[config.mk]
export PLATFORM = asap7
export DESIGN_NAME = mem_arbiter
export DESIGN_NICKNAME = d
export VERILOG_FILES = /design/src/rtl/mem_arbiter.sv
export SDC_FILE = /design/constraint.sdc
export NUM_CORES = 1
export LEC_CHECK = 0
export ABC_AREA = 1
export BUFFER_PORTS_ARGS = -buffer_cell BUFx2_ASAP7_75t_R
export CORE_MARGIN = 0.5
export CORE_UTILIZATION = 38
export CORNER = TC
export DETAILED_ROUTE_END_ITERATION = 7
export HOLD_SLACK_MARGIN = 2.0
export PLACE_DENSITY = 0.94
export SLEW_MARGIN = 0
export SYNTH_ARGS = -nofsm -noshare
export SYNTH_HDL_FRONTEND = slang
export SYNTH_SLANG_ARGS = --single-unit
[constraint.sdc]
# times in ps, capacitances in fF
create_clock -name clk -period 430 [get_ports clk]
set_clock_uncertainty 5 [all_clocks]
set_input_delay 86 -clock clk [delete_from_list [all_inputs] [get_ports clk]]
set_output_delay 86 -clock clk [all_outputs]
set_load 2 [all_outputs]
[src/rtl/mem_arbiter.sv]
// Shared memory port arbiter: fetch vs LSU, in-order response routing.
// LSU has priority; fetch is forced after STARVE_LIM lost cycles.
module mem_arbiter #(
   parameter int ADDR_W     = 32,
   parameter int DATA_W     = 32,
   parameter int MAX_OT     = 4,
   parameter int STARVE_LIM = 8
) (
   input  logic              clk,
   input  logic              rst,
   input  logic              if_req_valid_i,
   output logic              if_req_ready_o,
   input  logic [ADDR_W-1:0] if_req_addr_i,
   input  logic              lsu_req_valid_i,
   output logic              lsu_req_ready_o,
   input  logic [ADDR_W-1:0] lsu_req_addr_i,
   input  logic              lsu_req_we_i,
   input  logic [DATA_W-1:0] lsu_req_wdata_i,
   input  logic [DATA_W/8-1:0] lsu_req_strb_i,
   output logic              mem_req_valid_o,
   input  logic              mem_req_ready_i,
   output logic [ADDR_W-1:0] mem_req_addr_o,
   output logic              mem_req_we_o,
   output logic [DATA_W-1:0] mem_req_wdata_o,
   output logic [DATA_W/8-1:0] mem_req_strb_o,
   input  logic              mem_rsp_valid_i,
   output logic              mem_rsp_ready_o,
   input  logic [DATA_W-1:0] mem_rsp_data_i,
   input  logic              mem_rsp_err_i,
   output logic              if_rsp_valid_o,
   input  logic              if_rsp_ready_i,
   output logic [DATA_W-1:0] if_rsp_data_o,
   output logic              if_rsp_err_o,
   output logic              lsu_rsp_valid_o,
   input  logic              lsu_rsp_ready_i,
   output logic [DATA_W-1:0] lsu_rsp_data_o,
   output logic              lsu_rsp_err_o
);

   localparam int PW = $clog2(MAX_OT);
   localparam int SW = $clog2(STARVE_LIM + 1);

   typedef enum logic [1:0] {
      IDLE,
      LOCK_IF,
      LOCK_LSU
   } state_t;

   state_t state_q, state_d;

   logic          gnt_if, gnt_lsu;
   logic          req_hs, rsp_hs;
   logic          full, empty, head;
   logic          starved;
   logic [MAX_OT-1:0] id_q;
   logic [PW-1:0] wr_q, rd_q;
   logic [PW:0]   cnt_q;
   logic [SW-1:0] starve_q;

   assign full    = (cnt_q == (PW+1)'(MAX_OT));
   assign empty   = (cnt_q == '0);
   assign head    = id_q[rd_q];
   assign starved = (starve_q == SW'(STARVE_LIM));

   // Grant is combinational; reset forces it off so nothing leaks out
   always_comb begin
      gnt_if  = 1'b0;
      gnt_lsu = 1'b0;
      unique case (state_q)
         IDLE: begin
            if (!full) begin
               if (lsu_req_valid_i && !(if_req_valid_i && starved))
                  gnt_lsu = 1'b1;
               else if (if_req_valid_i)
                  gnt_if = 1'b1;
            end
         end
         LOCK_IF:  gnt_if  = 1'b1;
         LOCK_LSU: gnt_lsu = 1'b1;
         default: ;
      endcase
      if (!rst) begin
         gnt_if  = 1'b0;
         gnt_lsu = 1'b0;
      end
   end

   assign mem_req_valid_o = (gnt_if & if_req_valid_i)
                          | (gnt_lsu & lsu_req_valid_i);
   assign if_req_ready_o  = gnt_if & mem_req_ready_i;
   assign lsu_req_ready_o = gnt_lsu & mem_req_ready_i;
   assign req_hs          = mem_req_valid_o & mem_req_ready_i;

   assign mem_req_addr_o  = gnt_lsu ? lsu_req_addr_i : if_req_addr_i;
   assign mem_req_we_o    = gnt_lsu & lsu_req_we_i;
   assign mem_req_wdata_o = gnt_lsu ? lsu_req_wdata_i : '0;
   assign mem_req_strb_o  = gnt_lsu ? lsu_req_strb_i : '0;

   always_comb begin
      state_d = state_q;
      unique case (state_q)
         IDLE: begin
            if (gnt_if && if_req_valid_i && !mem_req_ready_i)
               state_d = LOCK_IF;
            else if (gnt_lsu && lsu_req_valid_i && !mem_req_ready_i)
               state_d = LOCK_LSU;
         end
         LOCK_IF, LOCK_LSU: begin
            if (req_hs)
               state_d = IDLE;
         end
         default: state_d = IDLE;
      endcase
   end

   always_ff @(posedge clk or negedge rst) begin
      if (!rst)
         state_q <= IDLE;
      else
         state_q <= state_d;
   end

   always_ff @(posedge clk or negedge rst) begin
      if (!rst)
         starve_q <= '0;
      else if (!if_req_valid_i || (gnt_if && req_hs))
         starve_q <= '0;
      else if (gnt_lsu && !starved)
         starve_q <= starve_q + 1'b1;
   end

   // In-order ID FIFO: 0 = fetch, 1 = LSU
   assign rsp_hs = mem_rsp_valid_i & mem_rsp_ready_o;

   always_ff @(posedge clk or negedge rst) begin
      if (!rst) begin
         id_q  <= '0;
         wr_q  <= '0;
         rd_q  <= '0;
         cnt_q <= '0;
      end else begin
         if (req_hs) begin
            id_q[wr_q] <= gnt_lsu;
            wr_q       <= wr_q + 1'b1;
         end
         if (rsp_hs)
            rd_q <= rd_q + 1'b1;
         if (req_hs && !rsp_hs)
            cnt_q <= cnt_q + 1'b1;
         else if (!req_hs && rsp_hs)
            cnt_q <= cnt_q - 1'b1;
      end
   end

   assign mem_rsp_ready_o = !empty
                          && (head ? lsu_rsp_ready_i : if_rsp_ready_i);
   assign if_rsp_valid_o  = mem_rsp_valid_i && !empty && !head;
   assign lsu_rsp_valid_o = mem_rsp_valid_i && !empty && head;
   assign if_rsp_data_o   = mem_rsp_data_i;
   assign if_rsp_err_o    = mem_rsp_err_i;
   assign lsu_rsp_data_o  = mem_rsp_data_i;
   assign lsu_rsp_err_o   = mem_rsp_err_i;

`ifndef SYNTHESIS
   a_rsp_without_ot: assert property (
      @(posedge clk) disable iff (!rst)
      !(mem_rsp_valid_i && empty));
`endif

endmodule

Word level (Yosys, flattened, before mapping)
Cells that the tools add are included.

Multiplexer cells: 26. Magnitude comparators: 3. Bitwise operators: 8. Reduce and logical (&&, ||, !) cells: 30. Add/sub/neg operators: 5. Eq/ne operators: 6.

Operators by type and width (number): 32-bit two-way mux (2); 1-bit logical AND (15); 4-bit two-way mux (3); 1-bit two-way mux (10); 1-bit zero test (8); 1-bit bitwise AND (7); 2-bit by 3-bit < comparator with 1-bit output, second input constant (2); 2-bit two-way mux (3); 3-bit two-way mux (2); 2-bit by 1-bit adder with 2-bit output, second input constant (2); 4-bit by 1-bit adder with 4-bit output, second input constant (1); 4-bit bitwise mux (1); 4-bit == test, second input constant (1); 1-bit one-hot mux with 2 select lines (2); 2-bit one-hot mux with 2 select lines (1); 2-bit nonzero test (2); 3-bit by 1-bit adder with 3-bit output, second input constant (1); 3-bit == test, second input constant (1); 3-bit zero test (1); 3-bit inequality test, second input constant (1); 3-bit by 1-bit subtractor with 3-bit output, second input constant (1); 1-bit binary-select mux with 2-bit select (1); 1-bit demux with 2-bit select (1); 2-bit by 1-bit == test with 1-bit output, second input constant (1); other kinds (8) (8).

Flip-flop bits (word level): 17. Output and inout bits: 141.

Longest topological paths before layout
Gate-level depths: netlist of run 1.

Depth after elaboration: 15. Gate-level depth with buffers: 11. Depth with buffers taken out: 11.

Least setup slack after synthesis of run 1
OpenSTA, ideal clock, no wires.

Path kind: register to output. Start point: register starve_q[2]. End point: output mem_req_wdata_o[13]. Data required time: 339.0 ps. Data arrival time: 273.0 ps. Stages on the path, launching flop included: 9. Setup slack: 66.0 ps. Path buffers: 2. Cell sequence: DFFASRHQNx1 -> INVx2 -> NOR2x1 -> NAND2x1 -> OAI21x1 -> OAI21x1 -> BUFx2 -> BUFx2 -> AND3x1.

Longest elaborated chain between the ends: 9.

Ends and longest elaborated chain: start, declared (line 58) `logic [SW-1:0] starve_q;`; start signal, assigned (line 129) `starve_q <= starve_q + 1'b1;`; 4-bit == test (line 63) `assign starved = (starve_q == SW'(STARVE_LIM));`; 1-bit logical AND (line 72) `if (lsu_req_valid_i && !(if_req_valid_i && starved))`; 1-bit zero test (line 72); 1-bit logical AND (line 72); 1-bit two-way mux (line 72); 1-bit two-way mux (line 71) `if (!full) begin`; 1-bit one-hot mux with 2 select lines (line 69) `unique case (state_q)`; 1-bit two-way mux (line 82) `if (!rst) begin`; 32-bit two-way mux (line 96) `assign mem_req_wdata_o = gnt_lsu ? lsu_req_wdata_i : '0;`; end, declared (line 24) `output logic [DATA_W-1:0] mem_req_wdata_o,`.

No other way between the ends.

Worst setup path in the final report of run 1
Start point: register cnt_q[1]. End point: output mem_req_addr_o[18].

Longest elaborated chain between the ends: 5.

Ends and longest elaborated chain: start, declared (line 57) `logic [PW:0] cnt_q;`; start signal, assigned (line 149) `cnt_q <= cnt_q + 1'b1;`; start signal, assigned (line 151) `cnt_q <= cnt_q - 1'b1;`; 3-bit == test (line 60) `assign full = (cnt_q == (PW+1)'(MAX_OT));`; 1-bit two-way mux (line 71); 1-bit one-hot mux with 2 select lines (line 69); 1-bit two-way mux (line 82); 32-bit two-way mux (line 94) `assign mem_req_addr_o = gnt_lsu ? lsu_req_addr_i : if_req_addr_i;`; end, declared (line 22) `output logic [ADDR_W-1:0] mem_req_addr_o,`.

No other way between the ends.

==> out/metrics.cfg, run 1 <==
[outcome]
run_status=finished with violations
violations=negative setup slack

[cells_and_area]
nNetsFinal=598
multi_input_area_um2=19.3
finalInstanceArea_um2=44.4
fillCellCount=449
areaGrowthSynthToFinish_pct=34.2
antennaDiodeCount=0
drive_gt1_frac=0.470
register_area_um2=6.44

[clocking]
clk_path_buf_depth=2
cts.reportedPaths.clkPinSlew_ps=34
cts_tree=built
clk_latency_ps=47
numClockSinks=17
htreeDepth=1
numCtsBuffers=3
cts-root-buf=BUFx2

[floorplanning]
die_x_um=10.3
dieArea_um2=107
initial_utilization=0.388
rows=34
die_h_um=10.3
io_pins=283
core_um2=85.3

[synthesis]
synth_xor_area_frac=0.0343
synth_compound_area_frac=0.184
synthCells=325
yosys_warnings=1
synth.ff_latch_count=17
yosys.area_share.simple=0.364
synthAdderAreaFrac=0
syn_area_um2=33.1
synth_comb_area_leader=simple AND/OR/NAND/NOR gates
ys_seq_area_frac=0.195
ys_types=24
syn_avg_cell_area_um2=0.102

[worst_setup_path]
crit_family=flip-flops
worst-path-buf-inv=2
critPathMaxStageDelay_ps=75
cp.arrival_ps=349
worstPathMaxFanout=70
start_kind=register
cp-end-kind=primary output
worst_path_max_delay_cell=DFFASRHQNx1
cpMostUsedCell=AO21x1
path_class=reg -> out
crit_chain=AND2x4 -> AO21x1 -> OAI21x1 -> BUFx12 -> AND3x1 -> AO21x1 -> BUFx2
required_ps=339

[global_routing]
track_usage=0.129
globalRouteOverflowTotal=0
grt-busiest-layer=M2
grt_max_degree=71
use_m3=0.208
grt_pass1_wl_um=1720
grt_use_m2=0.242
grt_pass1_vias=3343
grt.m4_usage=0.132

[routing]
drt_pass1_iterations=4
route.detailed.drc=0
drt-initial-drc-count=83
viasPerCell=6.62
vias=3463
wl_per_cell_um=2.23
wirelength_um=1170
ant_nets=0

[sta]
slew_viol_final=0
setup_tns_ps=-124
tightest_slew_ps=114
fin_ws_ps=-10.2
relSlewSlack=0.643
rsz0062_at_grt=yes
hold_violations=0
fin_crit_sh=1.02
fmax_mhz=2270
fin_crit_ps=440
setup_viol=25

[job]
drv_cap=0

[pwr]
finalPower_mw=0.451
p_leak_nw=35.2
max-vdd-ir-drop_uv=3500
power_density_mw_per_mm2=10200

[placement]
globalplace.congestion=0.585
io_buffers=183
post-dp-hpwl_um=992
place_area_um2=43.4

[min_path]
hold_class=reg -> reg

report_power, final:
group          internal (mW)  switching (mW)  leakage [nW]
clock                0.00837          0.0169         0.307
sequential            0.0693          0.0178          2.84
combinational          0.154           0.185          32.0
total                  0.232           0.220          35.2
cells in the mapped netlist:
library cell / count / area, um2
BUFx2: 85 / 6.20
AND3x1: 76 / 6.65
AO21x1: 36 / 3.15
INVx1: 25 / 1.09
DFFASRHQNx1: 17 / 6.44
NAND2x1: 17 / 1.49
NOR2x1: 15 / 1.31
OAI21x1: 13 / 1.52
AOI21x1: 9 / 1.05
XOR2x2: 6 / 0.962
NAND3x1: 5 / 0.802
AND2x2: 3 / 0.262
NOR3x1: 3 / 0.481
AND2x4: 2 / 0.292
NAND2x2: 2 / 0.292
OR3x1: 2 / 0.175
OR4x1: 2 / 0.204
AND4x1: 1 / 0.102
AO32x1: 1 / 0.117
AOI22x1: 1 / 0.146
INVx2: 1 / 0.0583
OA21x2: 1 / 0.102
TIEHIx1: 1 / 0.0437
XOR2x1: 1 / 0.175
kinds of logic (layout without fill, tap and decap cells):
logic type                after synthesis  after routing
xor gates and xnor gates                7              7
DFF                                    17             17
other                                   1             17
AOI/OAI and AO/OA                      61             61
and+or+nand+nor                       128            128
buffers and inverters                 111            225
cell type report:
type,count,area share
multi-input combinational,196,0.434
timing repair buffer,195,0.327
sequential,17,0.145
tap,68,0.0446
inverter,26,0.0259
tie,17,0.0167
clock buffer,3,0.00492
clock inverter,1,0.00197
what timing repair did:
action / 4_1_cts / 5_1_grt
pin swaps: 0 / 3
gates resized for setup: 2 / 1
setup endpoints to repair: 37 / 33
hold buffers: 0 / 0
setup buffers: 5 / 2
flip-flops by register name, indices dropped and copies added, names as in the netlist:
signal and cells:
state_q 2, id_q 4, wr_q 2, rd_q 2, cnt_q 3, starve_q 4
per-stage QoR:
stage,hold WS [ps],worst slack [ps],utilization,std cells
finish,49.3,-10.2,0.521,523
global route,50.9,-2.35,0.521,523
CTS,49.8,6.29,0.519,521
detailed placement,51.9,15.2,0.509,512
global placement,51.7,22.9,0.509,512
floorplan,49.8,66.0,-,341
layer usage:
| metal | wire (um) | up-vias |
|---|---|---|
| M1 | - | 1260 |
| M2 | 321 | 1632 |
| M3 | 440 | 354 |
| M4 | 288 | 200 |
| M5 | 102 | 17 |
| M6 | 13 | 0 |
| M7 | 0 | - |
worst register-to-register path, delay by kind of cell, from the launching register on:
kind | cells | stage delay [ps]
buffers and inverters | 1 | 35
AOI/OAI and AO/OA | 4 | 115
and+or+nand+nor | 4 | 119
DFF | 1 | 75
placed cells by master, fill, tap and decap left out:
| cell type | instances |
|---|---|
| AND2x4 | 2 |
| AOI22x1 | 1 |
| OR4x1 | 2 |
| XOR2x1 | 1 |
| DFFASRHQNx1 | 17 |
| AND2x2 | 3 |
| NAND2x1 | 17 |
| INVx2 | 1 |
| XOR2x2 | 6 |
| AO21x1 | 36 |
| INVx4 | 1 |
| NAND3x1 | 5 |
| NOR3x1 | 3 |
| BUFx3 | 11 |
| TIEHIx1 | 17 |
| AND4x1 | 1 |
| AOI21x1 | 9 |
| OR3x1 | 2 |
| BUFx12 | 1 |
| AND3x1 | 76 |
| INVx1 | 25 |
| OAI21x1 | 13 |
| NAND2x2 | 2 |
| AO32x1 | 1 |
| OA21x2 | 1 |
| BUFx2 | 186 |
| NOR2x1 | 15 |
worst paths after layout:
check                              start                  to  depth (start not counted)  slack (ps)
max in group asynchronous            rst          state_q[1]                          2         324
worst max register to register  cnt_q[1]             id_q[2]                          9          63
worst min-delay path             id_q[1]             id_q[1]                          1          49
worst max-delay path            cnt_q[1]  mem_req_addr_o[18]                          7         -10
min in group asynchronous            rst         starve_q[2]                          2          63
worst min register to register   id_q[1]             id_q[1]                          1          49
Note: power is estimated with default switching activity, not from simulation.
==> run 2: changes to the inputs <==
--- a/config.mk
+++ b/config.mk
@@ -13,6 +13,7 @@
 export DETAILED_ROUTE_END_ITERATION = 7
 export HOLD_SLACK_MARGIN = 2.0
 export PLACE_DENSITY = 0.94
+export SKIP_LAST_GASP = 1
 export SLEW_MARGIN = 0
 export SYNTH_ARGS = -nofsm -noshare
 export SYNTH_HDL_FRONTEND = slang
==> out/metrics.cfg, run 2 (synthesis results as in run 1) <==
[outcome]
run_status=finished with violations
violations=negative setup slack

[cells_and_area]
drive_gt1_frac=0.470
mostFrequentLayoutCell=BUFx2
areaGrowthSynthToFinish_pct=34.2
finalInstanceArea_um2=44.4
reg_top3=id_q: 4 flops, starve_q: 4 flops, cnt_q: 3 flops
fin_util=0.521
multi_input_area_um2=19.3
final_cells=523
antennaDiodeCount=0
register_area_um2=6.44
nNetsFinal=598
most-common-layout-cells=BUFx2 (186), AND3x1 (76), AO21x1 (36)
fillCellCount=449

[worst_setup_path]
cp.arrival_ps=349
worst-path-buf-inv=2
path_class=reg -> out
required_ps=339
start_kind=register
crit_chain=AND2x4 -> AO21x1 -> OAI21x1 -> BUFx12 -> AND3x1 -> AO21x1 -> BUFx2
worstSetupPathDepth=7
critPathMaxStageDelay_ps=75
cpMostUsedCell=AO21x1
crit_family=flip-flops
worst_path_max_delay_cell=DFFASRHQNx1
worstPathMaxFanout=70
cp-end-kind=primary output
reg2reg_depth=9

[placement]
io_buffers=183
globalplace.congestion=0.585
place_area_um2=43.4
post-dp-hpwl_um=992
dp_cells=512
pre_cts_slack_ps=15.2

[global_routing]
grt_max_degree=71
grt_pass1_wl_um=1720
track_usage=0.129
grt_pass1_vias=3343
globalRouteOverflowTotal=0

[routing]
drt_pass1_iterations=4
wirelength_um=1170
drt-m2-wl_um=320
wl_m4_um=289
viasPerCell=6.66
route.detailed.drc=0
wl_m3_um=443
drt-initial-drc-count=72
ant_nets=0
wl_per_cell_um=2.24
vias=3484

[sta]
setup_viol=22
fmax_mhz=2270
fin_crit_ps=440
tightest_slew_ps=115
hold_violations=0
fin_crit_sh=1.02
relSlewSlack=0.642
slew_viol_final=0
fin_ws_ps=-10.2
rsz0062_at_grt=yes

[clocking]
cts_tree=built
numCtsBuffers=3
numClockSinks=17
postCtsHoldBufs=0
cts.reportedPaths.clkPinSlew_ps=34
clk_path_buf_depth=2
cts-root-buf=BUFx2
htreeDepth=1
clk_latency_ps=47

[floorplanning]
die_h_um=10.3
initial_utilization=0.388
die_x_um=10.3
rows=34
io_pins=283
dieArea_um2=107
core_um2=85.3

[pwr]
finalPower_mw=0.451
max-vdd-ir-drop_uv=3520
p_leak_nw=35.2
power_density_mw_per_mm2=10200

[min_path]
hold_class=reg -> reg
worstHoldPathCells=1

[job]
drv_cap=0

run 2: area by class of cell:
cell class,count,share of cell area
multi-input cells,196,0.434
repair buffers,195,0.327
flip-flops and latches,17,0.145
well taps,68,0.0446
inverters,26,0.0259
tie cells,17,0.0167
clock buffers,3,0.00492
clock inverters,1,0.00197
run 2: power breakdown:
| part | internal (mW) | leakage (nW) | switching, mW |
|---|---|---|---|
| Clock | 0.00837 | 0.307 | 0.0168 |
| Combinational | 0.154 | 32.0 | 0.185 |
| Sequential | 0.0693 | 2.84 | 0.0178 |
run 2: worst register-to-register path: stages (launching register included):
cell	delay, ps
DFFASRHQNx1	75
AND2x4	32
AO21x1	29
OAI21x1	22
BUFx12	36
NAND3x1	23
AOI21x1	55
AND3x1	49
NAND2x1	14
OAI21x1	9
run 2: path summary, 6_finish.rpt:
path                          start  slack, ps                  to
max                        cnt_q[1]        -10  mem_req_addr_o[25]
max in group asynchronous       rst        324          state_q[1]
min                         id_q[1]         49             id_q[1]
min in group asynchronous       rst         63         starve_q[0]
max reg2reg                cnt_q[1]         62             id_q[2]
min reg2reg                 id_q[1]         49             id_q[1]
run 2: layer usage:
metal  global-route usage  share of wire
M7                      0              0
M6                0.00375          0.010
M5                 0.0603          0.086
M4                  0.132           0.25
M3                  0.208           0.38
M2                  0.242           0.27
run 2: per-stage QoR:
stage | hold slack (ps) | setup TNS, ps
floorplan | 49.8 | 0
global placement | 51.7 | 0
detailed placement | 51.9 | 0
CTS | 49.8 | 0
global route | 50.9 | -14.0
finish | 49.3 | -94.7
run 2: what timing repair did:
| item | 4_1_cts | 5_1_grt |
|---|---|---|
| gates cloned | 0 | 0 |
| endpoints found under the setup margin | 37 | 33 |
| gates resized for setup | 2 | 1 |
| setup buffers | 5 | 2 |
==> run 3: changes to the inputs <==
==> constraint.sdc (replaced) <==
# times in ps, capacitances in fF
create_clock -name clk -period 465 [get_ports clk]
set_clock_uncertainty 5 [all_clocks]
set_input_delay 93 -clock clk [delete_from_list [all_inputs] [get_ports clk]]
set_output_delay 93 -clock clk [all_outputs]
set_load 2 [all_outputs]
==> out/metrics.cfg, run 3 (synthesis results as in run 1) <==
[sta]
hold_violations=0
setup_viol=0
slew_viol_final=0
fmax_mhz=2210
relSlewSlack=0.514
hold_ws_ps=50.7
fin_crit_ps=452
fin_ws_ps=12.7
tightest_slew_ps=156
fin_crit_sh=0.973
rsz0062_at_grt=no
setup_tns_ps=0

[cells_and_area]
antennaDiodeCount=0
nNetsFinal=590
fillCellCount=476
areaGrowthSynthToFinish_pct=32.1
final_cells=515
mostFrequentLayoutCell=BUFx2
finalInstanceArea_um2=43.7
fin_util=0.513
reg_top3=id_q: 4 flops, starve_q: 4 flops, cnt_q: 3 flops
drive_gt1_frac=0.461
most-common-layout-cells=BUFx2 (187), AND3x1 (76), AO21x1 (36)

[worst_setup_path]
worstPathMaxFanout=32
start_kind=register
critPathMaxStageDelay_ps=83
cp.arrival_ps=354
required_ps=367
cp-end-kind=primary output
reg2reg_depth=11
crit_chain=INVx2 -> NOR2x1 -> NAND2x1 -> OAI21x1 -> OAI21x1 -> NAND2x1 -> BUFx6f -> AO21x1 -> BUFx2
worst_path_max_delay_cell=DFFASRHQNx1
path_class=reg -> out

[routing]
drt-m2-wl_um=325
wl_m4_um=300
viasPerCell=6.60
vias=3398
drt_pass1_iterations=4
wirelength_um=1170
ant_nets=0
wl_per_cell_um=2.28
route.detailed.drc=0
wl_m3_um=435
drt-initial-drc-count=109

[global_routing]
globalRouteOverflowTotal=0
grt_pass1_wl_um=1730
grt_pass1_vias=3243
track_usage=0.129
grt_max_degree=91

[placement]
dp_cells=511
post-dp-hpwl_um=1000
pre_cts_slack_ps=35.1
io_buffers=183
globalplace.congestion=0.583
place_area_um2=43.4

[clocking]
cts.reportedPaths.clkPinSlew_ps=31
cts_tree=built
clk_path_buf_depth=2
postCtsHoldBufs=0
htreeDepth=1
numCtsBuffers=3
numClockSinks=17
cts-root-buf=BUFx2
clk_latency_ps=45

[pwr]
power_density_mw_per_mm2=9290
power_frac_seq=0.207
switchingPower_mw=0.200
finalPower_mw=0.406
p_sw_frac=0.493
p_leak_nw=34.0
p_int_mw=0.206
max-vdd-ir-drop_uv=2280
clockPowerShare=0.055
pwr-share-comb=0.737

[min_path]
hold_class=reg -> reg
worstHoldPathCells=1

[floorplanning]
core_um2=85.3
dieArea_um2=107
die_x_um=10.3
rows=34
die_h_um=10.3
io_pins=283
initial_utilization=0.388

[outcome]
run_status=finished, final reports clean

[job]
drv_cap=0

## run 3: critical path: cells and delay by family (launching register included)
kind / cells / cell delay (ps)
buffers and inverters: 3 / 78
flip-flops: 1 / 83
AND/OR/NAND/NOR: 3 / 58
AO/OA/AOI/OAI: 3 / 74
## run 3: cell type report
| type | instances | area [um2] | share of cell area |
|---|---|---|---|
| Sequential cell | 17 | 6.44 | 0.147 |
| Tap cell | 68 | 1.98 | 0.0453 |
| Inverter | 26 | 1.15 | 0.0263 |
| Tie cell | 17 | 0.744 | 0.0170 |
| Clock buffer | 4 | 0.292 | 0.00667 |
| Timing Repair Buffer | 187 | 13.8 | 0.316 |
| Multi-Input combinational cell | 196 | 19.3 | 0.441 |
## run 3: per-layer routing
metal  global-route usage  share of wire  up-vias
M5                 0.0638          0.093       16
M2                  0.241           0.28     1580
M1                      -              -     1243
M4                  0.139           0.26      200
M6                0.00375         0.0026        0
M7                      0              0        -
M3                  0.202           0.37      359
## run 3: final timing paths
kind                             start                 end  slack [ps]
max                        starve_q[2]  mem_req_addr_o[18]          13
min                            id_q[1]             id_q[1]          51
max reg2reg                starve_q[2]             id_q[2]          63
min reg2reg                    id_q[1]             id_q[1]          51
max in group asynchronous          rst             rd_q[0]         336
min in group asynchronous          rst         starve_q[1]          60
## run 3: power by group through the flow
stage	Clock (mW)	Combinational (mW)	Sequential [mW]
final	0.0225	0.299	0.0842
after global routing	0.0237	0.312	0.0855
after CTS	0.0223	0.299	0.0844
after detailed placement	0	0.298	0.0858
after global placement	0	0.292	0.0852
after floorplan	0	0.234	0.0833
## run 3: timing repair
action,4_1_cts,5_1_grt
setup buffers,0,0
endpoints found under the setup margin,0,15
resized for setup,0,2
